This design was run with a modified .lib file in place of the original IHP SG13G2 PDK's. Gate delays, capacitances and power were changed (see the excerpt below), so these are not the results of the original IHP SG13G2. The PDK's .lef, .gds and wire RC files are unchanged.

### src/rtl/fifo_burst_drainer_pkg.sv
`default_nettype none
// +------------------------------------------------------------------+
// | fifo_burst_drainer_pkg: shared types and sizing helpers          |
// | Revision: 1.0                                                     |
// +------------------------------------------------------------------+
package fifo_burst_drainer_pkg;

  typedef enum logic [1:0] {
    ST_IDLE  = 2'd0,
    ST_REQ   = 2'd1,
    ST_BURST = 2'd2
  } state_t;

  function automatic int count_width(input int addr_width);
    return addr_width + 1;
  endfunction

  function automatic int clog2(input int value);
    int r;
    r = 0;
    for (int i = 0; i < 31; i++) begin
      if ((1 << i) < value) r = i + 1;
    end
    return r;
  endfunction

endpackage
`default_nettype wire

### src/rtl/fifo_drain_skid.sv
`default_nettype none
// +------------------------------------------------------------------+
// | fifo_drain_skid: 2-entry registered skid buffer with occupancy   |
// | Revision: 1.0                                                     |
// +------------------------------------------------------------------+
module fifo_drain_skid
  import fifo_burst_drainer_pkg::*;
#(
  parameter int DATA_WIDTH = 128
) (
  input  logic                  clk,
  input  logic                  rst_n,
  input  logic                  push,
  input  logic [DATA_WIDTH-1:0] push_dat,
  input  logic                  pop,
  output logic                  out_valid,
  output logic [DATA_WIDTH-1:0] out_dat,
  output logic [1:0]            occupancy
);

  logic [DATA_WIDTH-1:0] head;
  logic [DATA_WIDTH-1:0] tail;
  logic [1:0]            occ;

  // The producer never pushes into a full buffer, and pop is only raised
  // while out_valid is high, so the overflow/underflow cases cannot occur.
  always_ff @(posedge clk) begin
    if (!rst_n) begin
      head <= '0;
      tail <= '0;
      occ  <= 2'd0;
    end else begin
      unique case ({push, pop})
        2'b10: begin
          if (occ == 2'd0) head <= push_dat;
          else             tail <= push_dat;
          occ <= occ + 2'd1;
        end
        2'b01: begin
          head <= tail;
          occ  <= occ - 2'd1;
        end
        2'b11: begin
          if (occ == 2'd1) begin
            head <= push_dat;
          end else begin
            head <= tail;
            tail <= push_dat;
          end
        end
        default: ;
      endcase
    end
  end

  assign out_valid = (occ != 2'd0);
  assign out_dat   = head;
  assign occupancy = occ;

endmodule
`default_nettype wire

### src/rtl/fifo_burst_drainer.sv
`default_nettype none
// +------------------------------------------------------------------+
// | fifo_burst_drainer: drains the adapter FIFO in bus bursts        |
// | Revision: 1.0                                                     |
// +------------------------------------------------------------------+
module fifo_burst_drainer
  import fifo_burst_drainer_pkg::*;
#(
  parameter int DATA_WIDTH = 128,
  parameter int ADDR_WIDTH = 4,
  parameter int BURST_LEN  = 4,
  parameter int TIMEOUT    = 64
) (
  input  logic                  clk,
  input  logic                  rst_n,
  output logic                  fifo_rd_ena,
  input  logic [DATA_WIDTH-1:0] fifo_rd_dat,
  input  logic                  fifo_rd_empty,
  input  logic [ADDR_WIDTH:0]   fifo_rd_dat_cnt,
  input  logic                  flush,
  output logic                  flush_done,
  output logic                  bus_req,
  input  logic                  bus_gnt,
  output logic [ADDR_WIDTH:0]   bus_len,
  output logic                  bus_valid,
  output logic [DATA_WIDTH-1:0] bus_dat,
  output logic                  bus_last,
  input  logic                  bus_ready,
  output logic                  busy
);

  localparam int CW = count_width(ADDR_WIDTH);
  localparam int TW = clog2(TIMEOUT + 1);
  localparam logic [CW-1:0] BURST_MAX    = CW'(BURST_LEN);
  localparam logic [TW-1:0] TIMEOUT_LAST = TW'(TIMEOUT - 1);

  state_t        state;
  state_t        state_nxt;
  logic [CW-1:0] pop_cnt;
  logic [CW-1:0] beat_cnt;
  logic [TW-1:0] tmo_cnt;
  logic          flush_pend;
  logic          in_flight;
  logic [1:0]    occupancy;

  logic          has_words;
  logic          full_burst;
  logic          tmo_expired;
  logic          trigger;
  logic          accept;
  logic          burst_end;
  logic [2:0]    fill;
  logic          pop_room;

  assign has_words   = (fifo_rd_dat_cnt != '0);
  assign full_burst  = (fifo_rd_dat_cnt >= BURST_MAX);
  assign tmo_expired = (tmo_cnt == TIMEOUT_LAST);
  assign trigger     = full_burst || (has_words && (tmo_expired || flush_pend));
  assign accept      = bus_valid && bus_ready;
  assign bus_last    = bus_valid && ((beat_cnt + CW'(1)) == bus_len);
  assign burst_end   = accept && bus_last;

  // Words already popped but not yet accepted must fit in the skid buffer;
  // a beat leaving this cycle frees one slot.
  assign fill     = {1'b0, occupancy} + {2'b00, in_flight};
  assign pop_room = accept ? (fill < 3'd3) : (fill < 3'd2);

  always_comb begin
    state_nxt   = state;
    fifo_rd_ena = 1'b0;
    flush_done  = 1'b0;
    bus_req     = (state == ST_REQ);
    busy        = (state != ST_IDLE);
    unique case (state)
      ST_IDLE: begin
        if (trigger)                      state_nxt  = ST_REQ;
        else if (flush_pend && !has_words) flush_done = 1'b1;
      end
      ST_REQ: begin
        if (bus_gnt) state_nxt = ST_BURST;
      end
      ST_BURST: begin
        fifo_rd_ena = (pop_cnt != bus_len) && !fifo_rd_empty && pop_room;
        if (burst_end) state_nxt = ST_IDLE;
      end
      default: state_nxt = ST_IDLE;
    endcase
  end

  always_ff @(posedge clk) begin
    if (!rst_n) begin
      state      <= ST_IDLE;
      bus_len    <= '0;
      pop_cnt    <= '0;
      beat_cnt   <= '0;
      tmo_cnt    <= '0;
      flush_pend <= 1'b0;
      in_flight  <= 1'b0;
    end else begin
      state      <= state_nxt;
      in_flight  <= fifo_rd_ena;
      flush_pend <= flush || (flush_pend && !flush_done);

      if (state == ST_IDLE && has_words && !full_burst && state_nxt == ST_IDLE) begin
        if (!tmo_expired) tmo_cnt <= tmo_cnt + TW'(1);
      end else begin
        tmo_cnt <= '0;
      end

      if (state == ST_IDLE && trigger) begin
        bus_len  <= full_burst ? BURST_MAX : fifo_rd_dat_cnt;
        pop_cnt  <= '0;
        beat_cnt <= '0;
      end

      if (state == ST_BURST) begin
        if (fifo_rd_ena) pop_cnt  <= pop_cnt + CW'(1);
        if (accept)      beat_cnt <= beat_cnt + CW'(1);
        if (burst_end) begin
          bus_len  <= '0;
          pop_cnt  <= '0;
          beat_cnt <= '0;
        end
      end
    end
  end

  fifo_drain_skid #(
    .DATA_WIDTH (DATA_WIDTH)
  ) u_skid (
    .clk       (clk),
    .rst_n     (rst_n),
    .push      (in_flight),
    .push_dat  (fifo_rd_dat),
    .pop       (accept),
    .out_valid (bus_valid),
    .out_dat   (bus_dat),
    .occupancy (occupancy)
  );

endmodule
`default_nettype wire

### config.mk
export PLATFORM = ihp-sg13g2
export DESIGN_NAME = fifo_burst_drainer
export DESIGN_NICKNAME = d
export VERILOG_FILES = /design/src/rtl/fifo_burst_drainer_pkg.sv /design/src/rtl/fifo_drain_skid.sv /design/src/rtl/fifo_burst_drainer.sv
export SDC_FILE = /design/constraint.sdc
export NUM_CORES = 1
export LEC_CHECK = 0
export ABC_AREA = 1
export ABC_CLOCK_PERIOD_IN_PS = 1950
export BUFFER_PORTS_ARGS = -buffer_cell sg13g2_buf_2
export CORE_UTILIZATION = 60
export DETAILED_ROUTE_END_ITERATION = 6
export LIB_FILES = /design/modified/sg13g2_stdcell_typ_1p20V_25C.lib
export PLACE_DENSITY = 0.88
export SYNTH_ARGS = -nofsm -noshare
export SYNTH_HDL_FRONTEND = slang
export SYNTH_SLANG_ARGS = --single-unit
### constraint.sdc
create_clock -name clk -period 1.95 [get_ports clk]
set_input_delay 0.0975 -clock clk [delete_from_list [all_inputs] [get_ports clk]]
set_output_delay 0.0975 -clock clk [all_outputs]
set_load 0.02 [all_outputs]
### ihp-sg13g2_excerpts/config.mk
# From ihp-sg13g2/config.mk (excerpt)
# A value set with ?= is a default, which the design's own settings replace.
export DONT_USE_CELLS += \
sg13g2_lgcp_1 \
sg13g2_sighold \
sg13g2_slgcp_1 \
sg13g2_dfrbp_2
export CORE_MARGIN ?= 17.5
export PLACE_DENSITY ?= 0.65
export MIN_ROUTING_LAYER    ?= Metal2
export MAX_ROUTING_LAYER    ?= Metal5
### ihp-sg13g2_excerpts/tech.lef
# From ihp-sg13g2/lef/sg13g2_tech.lef (excerpt)
LAYER Metal1
  TYPE ROUTING ;
  DIRECTION HORIZONTAL ;
  PITCH 0.42 ;
  WIDTH 0.16 ;
END Metal1
LAYER Metal2
  TYPE ROUTING ;
  DIRECTION VERTICAL ;
  PITCH 0.48 ;
  WIDTH 0.20 ;
END Metal2
LAYER Metal3
  TYPE ROUTING ;
  DIRECTION HORIZONTAL ;
  PITCH 0.42 ;
  WIDTH 0.20 ;
END Metal3
LAYER Metal4
  TYPE ROUTING ;
  DIRECTION VERTICAL ;
  PITCH 0.48 ;
  WIDTH 0.20 ;
END Metal4
LAYER Metal5
  TYPE ROUTING ;
  DIRECTION HORIZONTAL ;
  PITCH 0.42 ;
  WIDTH 0.20 ;
END Metal5
# From ihp-sg13g2/lef/sg13g2_stdcell.lef (excerpt)
SITE CoreSite
  CLASS CORE ;
  SIZE 0.48 BY 3.78 ;
END CoreSite
### ihp-sg13g2_excerpts/setRC.tcl
# From ihp-sg13g2/setRC.tcl (excerpt)
# kohm/um and pF/um, for estimates until the routed wires are extracted.
set_layer_rc -layer Metal2 -resistance 2.53519E-03 -capacitance 1.69121E-04
set_layer_rc -layer Metal3 -resistance 1.54329E-03 -capacitance 1.82832E-04
set_layer_rc -layer Metal4 -resistance 6.31424E-04 -capacitance 1.66454E-04
set_layer_rc -layer Metal5 -resistance 6.84051E-04 -capacitance 8.57431E-05
set_wire_rc -signal -resistance 2.07259E-03 -capacitance 1.73072E-04
set_wire_rc -clock -resistance 2.48603E-03 -capacitance 1.44812E-04
### ihp-sg13g2_excerpts/modified/cells.lib
/* modified .lib (not the original values) */
/* Excerpt of the modified library that the flow read. Cells: for some kinds of gate, the type with
   the most instances after synthesis (run 1). It also covers part of the worst setup path after
   layout (run 1). Some of that path's arcs have their delay table, with only the index points near
   the path's slews and loads. Where several tables fit an arc's edges, the slowest sets its delay;
   tables that set no delay on this path are left out. The other tables are samples, cut to their
   first index points. Other cells, attributes and tables are omitted. */
/* /design/modified/sg13g2_stdcell_typ_1p20V_25C.lib (modified) */
library (sg13g2_stdcell_typ_1p20V_25C) {
  delay_model : table_lookup;
  capacitive_load_unit (1,pf);
  leakage_power_unit : "1pW";
  time_unit : "1ns";
  voltage_unit : "1V";
  input_threshold_pct_fall : 50;
  input_threshold_pct_rise : 50;
  nom_voltage : 1.2;
  output_threshold_pct_fall : 50;
  output_threshold_pct_rise : 50;
  slew_lower_threshold_pct_fall : 20;
  slew_lower_threshold_pct_rise : 20;
  slew_upper_threshold_pct_fall : 80;
  slew_upper_threshold_pct_rise : 80;
  power_lut_template (POWER_7x7ds1) {
    variable_1 : input_transition_time;
    variable_2 : total_output_net_capacitance;
  }
  lu_table_template (TIMING_DELAY_7x7ds1) {
    variable_1 : input_net_transition;
    variable_2 : total_output_net_capacitance;
  }
  power_lut_template (passive_POWER_7x1ds1) {
    variable_1 : input_transition_time;
  }
  cell (sg13g2_a21oi_1) {
    area : 9.072;
    cell_leakage_power : 81.2787;
    pin (Y) {
      direction : "output";
      function : "!((A1*A2)+B1)";
      max_capacitance : 0.3;
      timing () {
        related_pin : "B1";
        timing_sense : negative_unate;
        timing_type : combinational;
        when : "(A1 * !A2)";
        cell_rise (TIMING_DELAY_7x7ds1) {
          index_1 ("0.0186, 0.0966");
          index_2 ("0.001, 0.0234, 0.039");
          values ( \
            "0.0539872, 0.217016, 0.327521", \
            "0.0871985, 0.260005, 0.370813" \
          );
        }
      }
      internal_power () {
        related_pin : "B1";
        rise_power (POWER_7x7ds1) {
          index_1 ("0.0186, 0.0966");
          index_2 ("0.001, 0.0234, 0.039");
          values ( \
            "0.00251345, 0.00301494, 0.00296867", \
            "0.00244683, 0.00273601, 0.00278984" \
          );
        }
      }
    }
    pin (A1) {
      direction : "input";
      capacitance : 0.00283308;
    }
    pin (A2) {
      direction : "input";
      capacitance : 0.00286652;
    }
    pin (B1) {
      direction : "input";
      capacitance : 0.00270559;
    }
  }
  cell (sg13g2_and2_1) {
    area : 9.072;
    cell_leakage_power : 53.6679;
    pin (X) {
      direction : "output";
      function : "(A*B)";
      max_capacitance : 0.3;
      timing () {
        related_pin : "A";
        timing_sense : positive_unate;
        timing_type : combinational;
        cell_rise (TIMING_DELAY_7x7ds1) {
          index_1 ("0.0186, 0.0966");
          index_2 ("0.001, 0.0234");
          values ( \
            "0.0477342, 0.097259", \
            "0.0709108, 0.121136" \
          );
        }
      }
    }
    pin (A) {
      direction : "input";
      capacitance : 0.00211032;
    }
    pin (B) {
      direction : "input";
      capacitance : 0.00210498;
    }
  }
  cell (sg13g2_buf_1) {
    area : 7.2576;
    cell_leakage_power : 70.6029;
    pin (X) {
      direction : "output";
      function : "A";
      max_capacitance : 0.3;
      timing () {
        related_pin : "A";
        timing_sense : positive_unate;
        timing_type : combinational;
        cell_rise (TIMING_DELAY_7x7ds1) {
          index_1 ("0.0186, 0.0966, 0.174, 0.3294");
          index_2 ("0.001, 0.0234, 0.039, 0.0648");
          values ( \
            "0.0323056, 0.0749548, 0.103279, 0.150032", \
            "0.0539333, 0.0969982, 0.125369, 0.172048", \
            "0.0674622, 0.111006, 0.139323, 0.186081", \
            "0.0863902, 0.131758, 0.160021, 0.206568" \
          );
        }
      }
    }
    pin (A) {
      direction : "input";
      capacitance : 0.0014712;
    }
  }
  cell (sg13g2_dfrbpq_1) {
    area : 48.9888;
    cell_leakage_power : 347.151;
    pin (Q) {
      direction : "output";
      function : "IQ";
      max_capacitance : 0.3;
      timing () {
        related_pin : "CLK";
        timing_sense : non_unate;
        timing_type : rising_edge;
        cell_rise (TIMING_DELAY_7x7ds1) {
          index_1 ("0.0186, 0.0966");
          index_2 ("0.001, 0.0234, 0.039");
          values ( \
            "0.146933, 0.208263, 0.24898", \
            "0.18225, 0.24412, 0.284946" \
          );
        }
      }
    }
    pin (CLK) {
      direction : "input";
      capacitance : 0.00238192;
      internal_power () {
        rise_power (passive_POWER_7x1ds1) {
          index_1 ("0.0186, 0.0966, 0.174");
          values ( \
            "0.0086165, 0.00831519, 0.00833578" \
          );
        }
      }
    }
    pin (D) {
      direction : "input";
      capacitance : 0.00122087;
    }
    pin (RESET_B) {
      direction : "input";
      capacitance : 0.00437453;
    }
    ff (IQ,IQN) {
      clear : "RESET_B'";
      clocked_on : "CLK";
      next_state : "D";
    }
  }
  cell (sg13g2_inv_1) {
    area : 5.4432;
    cell_leakage_power : 34.6518;
    pin (Y) {
      direction : "output";
      function : "!(A)";
      max_capacitance : 0.3;
      timing () {
        related_pin : "A";
        timing_sense : negative_unate;
        timing_type : combinational;
        cell_rise (TIMING_DELAY_7x7ds1) {
          index_1 ("0.0186, 0.0966");
          index_2 ("0.001, 0.0234, 0.039");
          values ( \
            "0.0135727, 0.056032, 0.0845704", \
            "0.02629, 0.0840701, 0.113746" \
          );
        }
      }
    }
    pin (A) {
      direction : "input";
      capacitance : 0.00240866;
    }
  }
  cell (sg13g2_nand2_1) {
    area : 7.2576;
    cell_leakage_power : 36.5605;
    pin (Y) {
      direction : "output";
      function : "!(A*B)";
      max_capacitance : 0.3;
      timing () {
        related_pin : "B";
        timing_sense : negative_unate;
        timing_type : combinational;
        cell_fall (TIMING_DELAY_7x7ds1) {
          index_1 ("0.0966, 0.174");
          index_2 ("0.001, 0.0234");
          values ( \
            "0.0525311, 0.145253", \
            "0.0650947, 0.172796" \
          );
        }
      }
    }
    pin (A) {
      direction : "input";
      capacitance : 0.00242418;
    }
    pin (B) {
      direction : "input";
      capacitance : 0.00250162;
    }
  }
  cell (sg13g2_nor2_1) {
    area : 7.2576;
    cell_leakage_power : 42.291;
    pin (Y) {
      direction : "output";
      function : "!(A+B)";
      max_capacitance : 0.3;
      timing () {
        related_pin : "B";
        timing_sense : negative_unate;
        timing_type : combinational;
        cell_fall (TIMING_DELAY_7x7ds1) {
          index_1 ("0.0186, 0.0966");
          index_2 ("0.001, 0.0234");
          values ( \
            "0.0157959, 0.0530932", \
            "0.0311015, 0.0862423" \
          );
        }
      }
    }
    pin (A) {
      direction : "input";
      capacitance : 0.00273661;
    }
    pin (B) {
      direction : "input";
      capacitance : 0.00262715;
    }
  }
  cell (sg13g2_o21ai_1) {
    area : 9.072;
    cell_leakage_power : 105.111;
    pin (Y) {
      direction : "output";
      function : "!((A1+A2)*B1)";
      max_capacitance : 0.3;
      timing () {
        related_pin : "A2";
        timing_sense : negative_unate;
        timing_type : combinational;
        cell_fall (TIMING_DELAY_7x7ds1) {
          index_1 ("0.0186, 0.0966");
          index_2 ("0.001, 0.0234");
          values ( \
            "0.0279189, 0.0949078", \
            "0.0444216, 0.119806" \
          );
        }
      }
      internal_power () {
        related_pin : "B1";
        rise_power (POWER_7x7ds1) {
          index_1 ("0.0186, 0.0966, 0.174");
          index_2 ("0.001, 0.0234");
          values ( \
            "0.0012946, 0.00168719", \
            "0.00117737, 0.00150676", \
            "0.00129071, 0.00139619" \
          );
        }
      }
    }
    pin (A1) {
      direction : "input";
      capacitance : 0.00229265;
    }
    pin (A2) {
      direction : "input";
      capacitance : 0.00227161;
    }
    pin (B1) {
      direction : "input";
      capacitance : 0.00218255;
    }
  }
  cell (sg13g2_tiehi) {
    area : 7.2576;
    cell_leakage_power : 37.1623;
    pin (L_HI) {
      direction : "output";
      function : "1";
    }
  }
  cell (sg13g2_xnor2_1) {
    area : 14.5152;
    cell_leakage_power : 93.4882;
    pin (Y) {
      direction : "output";
      function : "!(A^B)";
      max_capacitance : 0.3;
      timing () {
        related_pin : "A";
        timing_sense : non_unate;
        timing_type : combinational;
        cell_rise (TIMING_DELAY_7x7ds1) {
          index_1 ("0.0186, 0.0966");
          index_2 ("0.001, 0.0234");
          values ( \
            "0.056028, 0.192007", \
            "0.0843959, 0.22514" \
          );
        }
      }
    }
    pin (A) {
      direction : "input";
      capacitance : 0.00500339;
    }
    pin (B) {
      direction : "input";
      capacitance : 0.0045286;
    }
  }
}
The following results are with the modified .lib, not the original.
# Cells and area after synthesis (run 1), for the excerpt's cell types
# synth_cells_by_type
cell	n	total_area_um2
a21oi_1	392	3556.2
dfrbpq_1	284	13912.8
o21ai_1	273	2476.7
nor2_1	185	1342.7
inv_1	161	876.4
buf_1	64	464.5
nand2_1	16	116.1
xnor2_1	7	101.6
and2_1	1	9.1
tiehi	1	7.3
types not in the excerpt (18)	138	1573.1
total	1522	24436.3

# Slew, load and delay along the final worst setup path (run 1)
# Loads are pin plus wire capacitance. Wire resistance can move a delay away from a plain table lookup.
# layout_path_start
kind	register to register
launch_clk_at_ns	0.1594
# layout_path_arcs
cell	arc	edges	wire_delay_in_ns	in_slew_ns	output_load_pF	arc_delay_ns	t_out_ns
dfrbpq_1	CLK -> Q	rise -> rise	0.0000	0.0158	0.0243	0.2090	0.3684
nand2_1	B -> Y	rise -> fall	0.0005	0.0982	0.0144	0.1082	0.4770
nor2_1	B -> Y	fall -> rise	0.0004	0.0863	0.0114	0.0876	0.5650
nor2_1	B -> Y	rise -> fall	0.0001	0.0839	0.0072	0.0430	0.6082
nor2_1	B -> Y	fall -> rise	0.0001	0.0290	0.0458	0.2167	0.8250
buf_1	A -> X	rise -> rise	0.0009	0.2762	0.0228	0.1233	0.9492
buf_1	A -> X	rise -> rise	0.0003	0.0663	0.0286	0.0976	1.0471
buf_1	A -> X	rise -> rise	0.0005	0.0797	0.0225	0.0904	1.1381
buf_1	A -> X	rise -> rise	0.0002	0.0645	0.0275	0.0950	1.2333
o21ai_1	A2 -> Y	rise -> fall	0.0006	0.0767	0.0053	0.0542	1.2882
a21oi_1	B1 -> Y	fall -> rise	0.0001	0.0370	0.0048	0.0896	1.3778
# layout_path_end
t_arrival_ns	1.3779
required_time_ns	1.9839
path_slack_ns	0.6060

The following results are with the modified .lib, not the original.
==> Implementation_results.wiki, run 1 <==
{| class="wikitable"
! Metric !! Value
|-
| Cell type contributing the most total cell area after synthesis || sg13g2_dfrbpq_1
|-
| Cell Chain, Critical Path || nand2_1, nor2_1, nor2_1, nor2_1, buf_1, buf_1, buf_1, buf_1, o21ai_1, a21oi_1
|-
| GP Congestion || 0.548
|-
| Metal2 Wirelength || 29.0 mm
|-
| CTS tree || done
|-
| Number of max-fanout violations in the final report || 0
|-
| Pin count of the biggest net entering global routing || 9
|-
| Unrepaired setup endpoints after global routing || no
|-
| Total inserted antenna cells || 0
|-
| HPWL reported at the end of detailed placement || 40.5 mm
|-
| Number of placement rows || 53
|-
| Critical Path Max Stage Delay || 0.22 ns
|-
| Post-detailed-route via-to-cell ratio || 5.65
|-
| Path depth of the worst reg2reg path || 10
|-
| Clk_skew || 0.00458 ns
|-
| Count of maximum capacitance violations || 0
|-
| Maximum fanout count along the critical path || 8
|-
| Total number of nets in the final design || 2330
|-
| Leakage power || 508 nW
|-
| Share of the synthesized area in the top cell type || 56.9%
|-
| Final worst path period share || 68.9%
|-
| Worst min-delay path class || input pin to flop
|-
| Data required time of the worst path || 1.98 ns
|-
| Post-CTS sizing || 0
|-
| Launching element of the worst setup path || in_flight$_SDFF_PN0_
|-
| Number of violations reported at the end of detailed-routing iteration 0 || 971
|-
| Startpoint of the lowest-slack register-to-register path || in_flight$_SDFF_PN0_
|-
| Number of antenna violations at the first check in global routing || 0
|-
| Overflow left after global routing || 0
|-
| Crit path top cell by count || sg13g2_buf_1
|-
| Clock buffer count from CTS || 45
|-
| Endpoint arrival time on the critical path || 1.38 ns
|-
| Capturing element type of the critical path || flop
|-
| Final hold viol count || 0
|-
| Worst slack at placement || 0.619 ns
|-
| Critical path destination || u_skid.tail[104]$_SDFFE_PN0P_
|-
| Cell depth of the worst setup path || 10
|-
| Power density over the cells || 394 nW/um^2
|-
| Post-synthesis cell type count || 28
|-
| Summed negative setup slack over all endpoints || 0 ns
|-
| Floorplan Core Area || 40300 sq um
|-
| Die area || 56100 sq um
|-
| Critical path's top delay family || simple AND/OR/NAND/NOR gates
|-
| Design Area, Final || 31200 sq um
|-
| Setup ws final || 0.606 ns
|-
| FMAX || 0.744 GHz
|-
| Most instantiated cells after synthesis || 392 x sg13g2_a21oi_1, 284 x sg13g2_dfrbpq_1, 273 x sg13g2_o21ai_1
|-
| Ratio of cells with drive above 1 in the final layout || 17.0%
|-
| Syn avg cell area || 16.1 sq um
|-
| Leading cell types by total area after synthesis || sg13g2_dfrbpq_1 57%, sg13g2_a21oi_1 15%, sg13g2_o21ai_1 10%
|-
| Slew Limit Headroom || 89.0%
|-
| I/O Buffers || 277
|-
| Main flop type after synthesis || sg13g2_dfrbpq_1
|-
| Cell area after synthesis || 24400 sq um
|-
| Clock latency at the later pin of the worst-skew pair || 0.16 ns
|-
| Drt pass-1 iters || 5
|-
| Largest buffer count on any clock path || 3
|-
| R2R Setup Slk || 0.61 ns
|-
| Gate Count Post-Synth || 1522
|-
| Tap cell instance count || 0
|-
| Via count of the first global-routing pass || 12600
|-
| Max stage delay cell, worst path || sg13g2_nor2_1
|-
| First-pass GRT wire length || 82.8 mm
|-
| Die X || 237 um
|-
| # clock sinks || 284
|-
| Clock transition at the registers of the reported paths || 0.02 ns
|-
| Routed wire length || 52.8 mm
|-
| Crit start category || flop
|-
| Run status || finished, final reports clean
|-
| Final period demand of the worst path || 1.34 ns
|-
| Count of antenna-violating nets left after detailed routing || 0
|-
| Root buf cell || sg13g2_buf_8
|-
| Initial standard-cell utilization of the core || 60.6%
|-
| Sequential area share after synthesis || 56.9%
|-
| Flop and latch count out of synthesis || 284
|-
| Placement-stage cell area || 29200 sq um
|-
| Least-Margin Pin Slew || 0.276 ns
|-
| H-tree Lvls || 3
|-
| Global-route total usage across every layer || 12.2%
|-
| Die height || 237 um
|-
| Post-CTS Repair Setup Buffers || 0
|-
| Critical path buffer and inverter count || 4
|-
| Highest ir drop seen on vdd || 9.58 mV
|-
| Area Growth Syn to Fin || 27.8%
|-
| Final setup violating endpoints || 0
|-
| Finished Core Util || 77.5%
|-
| Number of pins with negative max-slew slack in the final report || 0
|-
| Metal3 WL || 21.5 mm
|-
| Reg-to-reg critical path endpoint || u_skid.tail[104]$_SDFFE_PN0P_
|-
| Post-detailed-route wirelength per cell || 24.1 um
|-
| Num ports || 278
|-
| Metal4 WL || 2.34 mm
|-
| Number of vias after detailed routing || 12400
|-
| DRC violation count after routing || 0
|-
| Count of synthesis-stage warnings from yosys || 1
|-
| Design Power || 12.3 mW
|-
| Top-count cell post-synth || sg13g2_a21oi_1
|-
| Critical setup path kind || flop to flop
|-
| Number of buffers inserted for hold repair after clock tree synthesis || 0
|}
cell usage in the layout (no fill, tap or decap), drive strengths merged, types with 4 or more instances in the layout:
cell      n
nor3     29
tiehi   284
dfrbpq  284
buf     512
nor2b    16
inv     166
a21oi   393
nand2    21
o21ai   273
nor2    200
xnor2     7
nand3     4
per-stage QoR:
step                hold WS, ns  std cells
floorplan                 0.200       1805
global placement          0.237       2144
detailed placement        0.251       2144
CTS                      0.0677       2194
global route             0.0689       2194
finish                   0.0839       2194
kinds of logic after synthesis:
group	Yosys count	share of synthesized area, %
AO/OA/AOI/OAI	666	24.7
buffers and inverters	289	8.66
flip-flops	284	56.9
AND/OR/NAND/NOR	275	9.21
XOR/XNOR	7	0.416
other	1	0.0297
where the power goes:
group | internal (mW) | switching, mW
sequential | 6.29 | 0.0384
clock | 3.82 | 1.41
combinational | 0.280 | 0.459
total | 10.4 | 1.91
layout make-up:
class	count	area [sq um]
tie	284	2060
timing repair buffer	463	3880
sequential	284	13900
inverter	165	936
multi-input combinational	948	8400
clock buffer	49	2030
clock inverter	1	10.9
fill	1626	9070
sequential cells by signal (all words and copies together), names as in the netlist:
register	cells
beat_cnt	5
bus_len	5
flush_pend	1
in_flight	1
pop_cnt	5
state	2
tmo_cnt	7
u_skid.occupancy	2
u_skid.out_dat	128
u_skid.tail	128
metal layers:
| layer | global-route usage, % | part of all wire [%] |
|---|---|---|
| Metal2 | 32.5 | 55 |
| Metal3 | 17.6 | 41 |
| Metal4 | 0.209 | 4.4 |
| Metal5 | 0 | 0.013 |
tightest hold or removal path, cell delays in order:
cell            delay (ns)
sg13g2_buf_2          0.04
sg13g2_inv_1          0.02
sg13g2_a21oi_1        0.05
how the worst min path moves through the flow:
stage	startpoint	end	slack (ns)	cells past startpoint
2_1_floorplan	fifo_rd_dat[0]	u_skid.tail[0]$_SDFFE_PN0P_	0.20	2
4_1_cts	fifo_rd_dat[93]	u_skid.tail[93]$_SDFFE_PN0P_	0.07	3
3_3_place_gp	tmo_cnt[6]$_SDFFE_PN0N_	tmo_cnt[6]$_SDFFE_PN0N_	0.24	2
5_1_grt	fifo_rd_dat[93]	u_skid.tail[93]$_SDFFE_PN0P_	0.07	3
6_report	fifo_rd_dat[127]	u_skid.tail[127]$_SDFFE_PN0P_	0.08	3
3_5_place_dp	fifo_rd_dat[93]	u_skid.tail[93]$_SDFFE_PN0P_	0.25	3
Note: power is estimated with default switching activity, not from simulation.
==> inputs of run 2 (changes only) <==
--- a/config.mk
+++ b/config.mk
@@ -6,12 +6,12 @@
 export NUM_CORES = 1
 export LEC_CHECK = 0
 export ABC_AREA = 1
-export ABC_CLOCK_PERIOD_IN_PS = 1950
+export ABC_CLOCK_PERIOD_IN_PS = 1100
 export BUFFER_PORTS_ARGS = -buffer_cell sg13g2_buf_2
-export CORE_UTILIZATION = 60
+export CORE_UTILIZATION = 50
 export DETAILED_ROUTE_END_ITERATION = 6
 export LIB_FILES = /design/modified/sg13g2_stdcell_typ_1p20V_25C.lib
-export PLACE_DENSITY = 0.88
+export PLACE_DENSITY = 0.78
 export SYNTH_ARGS = -nofsm -noshare
 export SYNTH_HDL_FRONTEND = slang
 export SYNTH_SLANG_ARGS = --single-unit
==> constraint.sdc (replaced) <==
create_clock -name clk -period 1.1 [get_ports clk]
set_input_delay 0.055 -clock clk [delete_from_list [all_inputs] [get_ports clk]]
set_output_delay 0.055 -clock clk [all_outputs]
set_load 0.02 [all_outputs]
The following results are with the modified .lib, not the original.
==> run 2 against run 1 <==
  * Count of clock-buffer cells in the layout stayed put
  * Routed wire length is 2.2% lower
  * Power is 78% higher
  * Critical path depth is 1 higher
  * Sequential share of layout area is 0.69 points lower
  * Cell count is 1.1% higher
  * Global-route usage is 2.2 points lower
  * Utilization is 12 points lower
  * Critical endpoint is now u_skid.out_dat[25]$_SDFFE_PN0P_
  * Largest cell class unchanged
  * Largest power group unchanged
==> Implementation_results.wiki, run 2 (synthesis results as in run 1) <==
{| class="wikitable"
! Metric !! Value
|-
| Startpoint of the lowest-slack register-to-register path || u_skid.occupancy[0]$_SDFFE_PN0P_
|-
| Placement-stage cell area || 29400 sq um
|-
| Maximum fanout count along the critical path || 8
|-
| Critical Path Max Stage Delay || 0.18 ns
|-
| Final worst path period share || 94.3%
|-
| Die X || 256 um
|-
| Commonest non-fill, non-tap cell in the layout || sg13g2_a21oi_1
|-
| H-tree Lvls || 3
|-
| Number of vias after detailed routing || 12200
|-
| Number of max-fanout violations in the final report || 0
|-
| I/O Buffers || 277
|-
| Metal3 WL || 21.5 mm
|-
| Via count of the first global-routing pass || 12300
|-
| Clock latency at the later pin of the worst-skew pair || 0.16 ns
|-
| Number of violations reported at the end of detailed-routing iteration 0 || 600
|-
| Total inserted antenna cells || 0
|-
| Die area || 65600 sq um
|-
| Root buf cell || sg13g2_buf_8
|-
| Final period demand of the worst path || 1.04 ns
|-
| Reg-to-reg critical path endpoint || u_skid.out_dat[25]$_SDFFE_PN0P_
|-
| Clock transition at the registers of the reported paths || 0.01 ns
|-
| Clock buffer count from CTS || 45
|-
| FMAX || 0.964 GHz
|-
| Cell Chain, Critical Path || nor2_1, inv_2, nand2_2, a21oi_2, buf_2, buf_2, buf_2, buf_4, nor2_1, a21oi_1, a21oi_1
|-
| Metal2 Wirelength || 28.5 mm
|-
| Setup ws final || 0.0623 ns
|-
| Slew Limit Headroom || 92.0%
|-
| Initial standard-cell utilization of the core || 50.5%
|-
| Pin count of the biggest net entering global routing || 9
|-
| DRC violation count after routing || 0
|-
| Leakage power || 797 nW
|-
| Ratio of cells with drive above 1 in the final layout || 21.0%
|-
| Endpoint arrival time on the critical path || 1.07 ns
|-
| Floorplan Core Area || 48400 sq um
|-
| CTS tree || done
|-
| Worst min-delay path class || input pin to flop
|-
| Total number of nets in the final design || 2355
|-
| Die height || 256 um
|-
| Crit start category || flop
|-
| Worst slack at placement || 0.00124 ns
|-
| Fill cell instance count of the final layout || 2422
|-
| Count of maximum capacitance violations || 0
|-
| Number of antenna violations at the first check in global routing || 0
|-
| Worst hold path endpoint || u_skid.tail[13]$_SDFFE_PN0P_
|-
| Commonest cells after routing, fill and taps aside || 358 x sg13g2_a21oi_1, 336 x sg13g2_buf_2, 284 x sg13g2_tiehi
|-
| HPWL reported at the end of detailed placement || 41.0 mm
|-
| GP Congestion || 0.554
|-
| Number of cells on the worst hold path || 3
|-
| WHS || 0.0429 ns
|-
| First-pass GRT wire length || 79.5 mm
|-
| Metal4 WL || 1.67 mm
|-
| Run status || finished, final reports clean
|-
| Post-detailed-route wirelength per cell || 23.3 um
|-
| Number of buffers inserted for hold repair after clock tree synthesis || 0
|-
| Highest ir drop seen on vdd || 21.2 mV
|-
| Least-Margin Pin Slew || 0.200 ns
|-
| Capturing element type of the critical path || flop
|-
| # clock sinks || 284
|-
| Max stage delay cell, worst path || sg13g2_dfrbpq_1
|-
| Final setup violating endpoints || 0
|-
| Design Area, Final || 31700 sq um
|-
| Launching element of the worst setup path || u_skid.occupancy[0]$_SDFFE_PN0P_
|-
| Number of pins with negative max-slew slack in the final report || 0
|-
| Drt pass-1 iters || 5
|-
| Num ports || 278
|-
| Cell count after placement || 2165
|-
| Non-filler cells, final || 2219
|-
| R2R Setup Slk || 0.06 ns
|-
| Data required time of the worst path || 1.14 ns
|-
| Power density over the cells || 689 nW/um^2
|-
| Routed wire length || 51.7 mm
|-
| HP Start || fifo_rd_dat[13]
|-
| Clk_skew || 0.00534 ns
|-
| Global-route total usage across every layer || 10.0%
|-
| Count of antenna-violating nets left after detailed routing || 0
|-
| Crit path top cell by count || sg13g2_buf_2
|-
| Number of placement rows || 58
|-
| Critical setup path kind || flop to flop
|-
| Final hold viol count || 0
|-
| Path depth of the worst reg2reg path || 11
|-
| Largest buffer count on any clock path || 3
|-
| Area Growth Syn to Fin || 29.8%
|-
| Overflow left after global routing || 0
|-
| Post-detailed-route via-to-cell ratio || 5.52
|-
| Tap cell instance count || 0
|}
-- run 2: changes by cell type in the layout (fill, tap and decap cells not counted), moves of 4 or more --
cell            before  now
sg13g2_a21oi_2       1   35
sg13g2_buf_4         0    4
sg13g2_buf_2       284  336
sg13g2_buf_1       179  148
sg13g2_a21oi_1     392  358
-- run 2: worst max-delay path, delay by kind of cell (launching register included) --
family / cells / cell delay (ns)
buffers and inverters: 5 / 0.32
AOI/OAI and AO/OA: 3 / 0.29
DFF: 1 / 0.18
and+or+nand+nor: 3 / 0.13
-- run 2: worst max path at each step --
| stage | slack (ns) | end | depth (start not counted) |
|---|---|---|---|
| 3_3_place_gp | 0.06 | u_skid.out_dat[81]$_SDFFE_PN0P_ | 10 |
| 4_1_cts | 0.008 | u_skid.tail[123]$_SDFFE_PN0P_ | 9 |
| 5_1_grt | -0.01 | u_skid.out_dat[43]$_SDFFE_PN0P_ | 11 |
| 6_report | 0.06 | u_skid.out_dat[25]$_SDFFE_PN0P_ | 11 |
| 2_1_floorplan | 0.23 | pop_cnt[2]$_SDFF_PN0_ | 9 |
| 3_5_place_dp | 0.001 | u_skid.out_dat[88]$_SDFFE_PN0P_ | 10 |
-- run 2: per-layer routing --
metal   vias up  GRT usage [%]  part of all wire, %
Metal1     6431              -                    -
Metal3      288           15.3                   42
Metal4        0          0.191                  3.2
Metal5        -              0                    0
Metal2     5528           25.7                   55
-- run 2: layout make-up --
type	count	area [sq um]	area share, %
clock inverter	1	10.9	0.0343
sequential	284	13900	43.9
multi-input combinational	948	8590	27.1
inverter	165	938	2.96
clock buffer	49	2030	6.39
tie	284	2060	6.50
timing repair buffer	488	4180	13.2
-- run 2: report_power, final --
part | switching [mW] | total [mW] | internal [mW]
clock | 2.53 | 9.31 | 6.78
combinational | 0.808 | 1.33 | 0.523
sequential | 0.0714 | 11.2 | 11.2
-- run 2: metrics by stage --
stage / setup TNS (ns) / total power [mW] / util [%]
2_1_floorplan: 0 / 12.0 / -
3_3_place_gp: 0 / 12.5 / 60.7
3_5_place_dp: 0 / 12.5 / 60.7
4_1_cts: 0 / 21.9 / 64.9
5_1_grt: -0.0472 / 22.5 / 65.5
6_report: 0 / 21.9 / 65.5
-- run 2: what timing repair did --
action / in CTS / in global routing
setup buffers: 2 / 2
resized for setup: 0 / 78
gates cloned: 0 / 0
hold endpoints to repair: 0 / 0
pin swaps: 0 / 23
endpoints found under the setup margin: 4 / 189
==> inputs of run 3 (changes only) <==
--- a/config.mk
+++ b/config.mk
@@ -12,6 +12,7 @@
 export DETAILED_ROUTE_END_ITERATION = 6
 export LIB_FILES = /design/modified/sg13g2_stdcell_typ_1p20V_25C.lib
 export PLACE_DENSITY = 0.78
+export REMOVE_ABC_BUFFERS = 1
 export SYNTH_ARGS = -nofsm -noshare
 export SYNTH_HDL_FRONTEND = slang
 export SYNTH_SLANG_ARGS = --single-unit
The following results are with the modified .lib, not the original.
==> run 3 against run 2 <==
  * Die area is the same
  * Combinational power is essentially flat
  * Utilization shrank 0.50 points
  * Worst setup slack gained 0.023 ns
==> Implementation_results.wiki, run 3 (synthesis results as in run 1) <==
{| class="wikitable"
! Metric !! Value
|-
| H-tree Lvls || 3
|-
| Cell Chain, Critical Path || nor2_1, inv_2, nand2_2, buf_1, o21ai_1, buf_2, buf_2, buf_2, buf_2, buf_2, o21ai_1, a21oi_1
|-
| Commonest non-fill, non-tap cell in the layout || sg13g2_a21oi_1
|-
| Commonest cells after routing, fill and taps aside || 389 x sg13g2_a21oi_1, 320 x sg13g2_buf_2, 284 x sg13g2_dfrbpq_1, 284 x sg13g2_tiehi, 273 x sg13g2_o21ai_1
|-
| Total number of nets in the final design || 2352
|-
| Via count of the first global-routing pass || 12200
|-
| Final setup violating endpoints || 0
|-
| Number of max-fanout violations in the final report || 0
|-
| Post-detailed-route wirelength per cell || 23.4 um
|-
| # clock sinks || 284
|-
| Non-filler cells, final || 2216
|-
| Post-detailed-route via-to-cell ratio || 5.41
|-
| Data required time of the worst path || 1.13 ns
|-
| Count of antenna-violating nets left after detailed routing || 0
|-
| Number of vias after detailed routing || 12000
|-
| Number of placement rows || 58
|-
| Clk_skew || 0.00413 ns
|-
| Drt pass-1 iters || 5
|-
| Least-Margin Pin Slew || 0.148 ns
|-
| Die area || 65600 sq um
|-
| I/O Buffers || 277
|-
| Routed wire length || 51.9 mm
|-
| Area Growth Syn to Fin || 28.8%
|-
| Crit start category || flop
|-
| Initial standard-cell utilization of the core || 50.5%
|-
| Global-route total usage across every layer || 10.3%
|-
| Die height || 256 um
|-
| Number of violations reported at the end of detailed-routing iteration 0 || 733
|-
| CTS tree || done
|-
| Slew Limit Headroom || 94.1%
|-
| Critical setup path kind || flop to flop
|-
| Design Power || 21.8 mW
|-
| Root buf cell || sg13g2_buf_8
|-
| Summed negative setup slack over all endpoints || 0 ns
|-
| Pin count of the biggest net entering global routing || 9
|-
| HPWL reported at the end of detailed placement || 41.3 mm
|-
| Number of pins with negative max-slew slack in the final report || 0
|-
| FMAX || 0.986 GHz
|-
| Final worst path period share || 92.2%
|-
| Clock buffer count from CTS || 45
|-
| Maximum fanout count along the critical path || 8
|-
| Floorplan Core Area || 48400 sq um
|-
| Capturing element type of the critical path || flop
|-
| Highest ir drop seen on vdd || 13.9 mV
|-
| Crit path top cell by count || sg13g2_buf_2
|-
| Finished Core Util || 65.0%
|-
| Design Area, Final || 31500 sq um
|-
| Run status || finished, final reports clean
|-
| Count of maximum capacitance violations || 0
|-
| Sequential cell area in the final layout || 13900 sq um
|-
| GP Congestion || 0.578
|-
| Placement-stage cell area || 29400 sq um
|-
| Total inserted antenna cells || 0
|-
| Fill cell instance count of the final layout || 2459
|-
| Number of antenna violations at the first check in global routing || 0
|-
| Max stage delay cell, worst path || sg13g2_dfrbpq_1
|-
| Cell count after placement || 2162
|-
| Worst min-delay path class || input pin to flop
|-
| Clock latency at the later pin of the worst-skew pair || 0.16 ns
|-
| Power density over the cells || 694 nW/um^2
|-
| Endpoint arrival time on the critical path || 1.05 ns
|-
| Final hold viol count || 0
|-
| First-pass GRT wire length || 81.1 mm
|-
| Final period demand of the worst path || 1.01 ns
|-
| Footprint of the multi-input gates || 8420 sq um
|-
| Largest buffer count on any clock path || 3
|-
| Tap cell instance count || 0
|-
| Overflow left after global routing || 0
|-
| DRC violation count after routing || 0
|-
| Leakage power || 801 nW
|-
| Critical Path Max Stage Delay || 0.17 ns
|-
| Ratio of cells with drive above 1 in the final layout || 18.6%
|-
| Clock transition at the registers of the reported paths || 0.02 ns
|-
| Num ports || 278
|-
| Die X || 256 um
|}
[run 3: cell types whose count changed in the layout (fill, tap and decap cells not counted)]
cell             before  now
sg13g2_a21oi_2       35    4
sg13g2_nand2_1       15   16
sg13g2_inv_1        160  161
sg13g2_dfrbpq_1     283  284
sg13g2_a21oi_1      358  389
sg13g2_buf_1        148  163
sg13g2_nand2_2        6    5
sg13g2_buf_4          4    2
sg13g2_dfrbpq_2       1    0
sg13g2_buf_2        336  320
sg13g2_inv_2          3    2
[run 3: power breakdown]
group | total (mW) | switching [mW] | internal [mW]
registers | 11.2 | 0.0700 | 11.2
logic | 1.31 | 0.799 | 0.516
clock network | 9.30 | 2.53 | 6.78
[run 3: path summary, 6_finish.rpt]
kind | from | endpoint | slack, ns | depth (start not counted)
worst max-delay path | u_skid.occupancy[0]$_SDFFE_PN0P_ | u_skid.out_dat[20]$_SDFFE_PN0P_ | 0.09 | 12
worst min-delay path | fifo_rd_dat[10] | u_skid.tail[10]$_SDFFE_PN0P_ | 0.04 | 3
worst max register to register | u_skid.occupancy[0]$_SDFFE_PN0P_ | u_skid.out_dat[20]$_SDFFE_PN0P_ | 0.09 | 12
worst min register to register | tmo_cnt[6]$_SDFFE_PN0N_ | tmo_cnt[6]$_SDFFE_PN0N_ | 0.25 | 2
[run 3: repair_timing]
action                                  CTS  global route
endpoints found under the setup margin    0            87
setup buffers                             0             4
resized for setup                         0            18
hold buffers                              0             0
[run 3: critical path, delay by kind of cell (launching register included)]
kind,cells,cell delay (ns)
buffers and inverters,7,0.44
AO/OA/AOI/OAI,3,0.18
flip-flops,1,0.17
AND/OR/NAND/NOR,2,0.08
[run 3: routing by layer]
metal	up-vias	share of wire, %	wire (um)	global-route usage, %
Metal1	6423	-	-	-
Metal2	5310	53	27600	25.6
Metal3	256	44	22900	16.3
Metal4	2	2.6	1360	0.0462
Metal5	-	0.042	22	0
[run 3: final cells by class]
| class | count | share of cell area [%] |
|---|---|---|
| clock buffer | 49 | 6.44 |
| clock inverter | 1 | 0.0346 |
| inverter | 165 | 2.97 |
| multi-input combinational | 948 | 26.7 |
| sequential | 284 | 44.2 |
| tie | 284 | 6.55 |
| timing repair buffer | 485 | 13.1 |
[run 3: metrics by stage]
step	setup slack, ns	hold WS (ns)
floorplan	-3.23	0.125
global placement	0.104	0.202
detailed placement	0.0422	0.204
CTS	0.0187	0.0172
global route	-0.0296	0.0166
finish	0.0854	0.0382
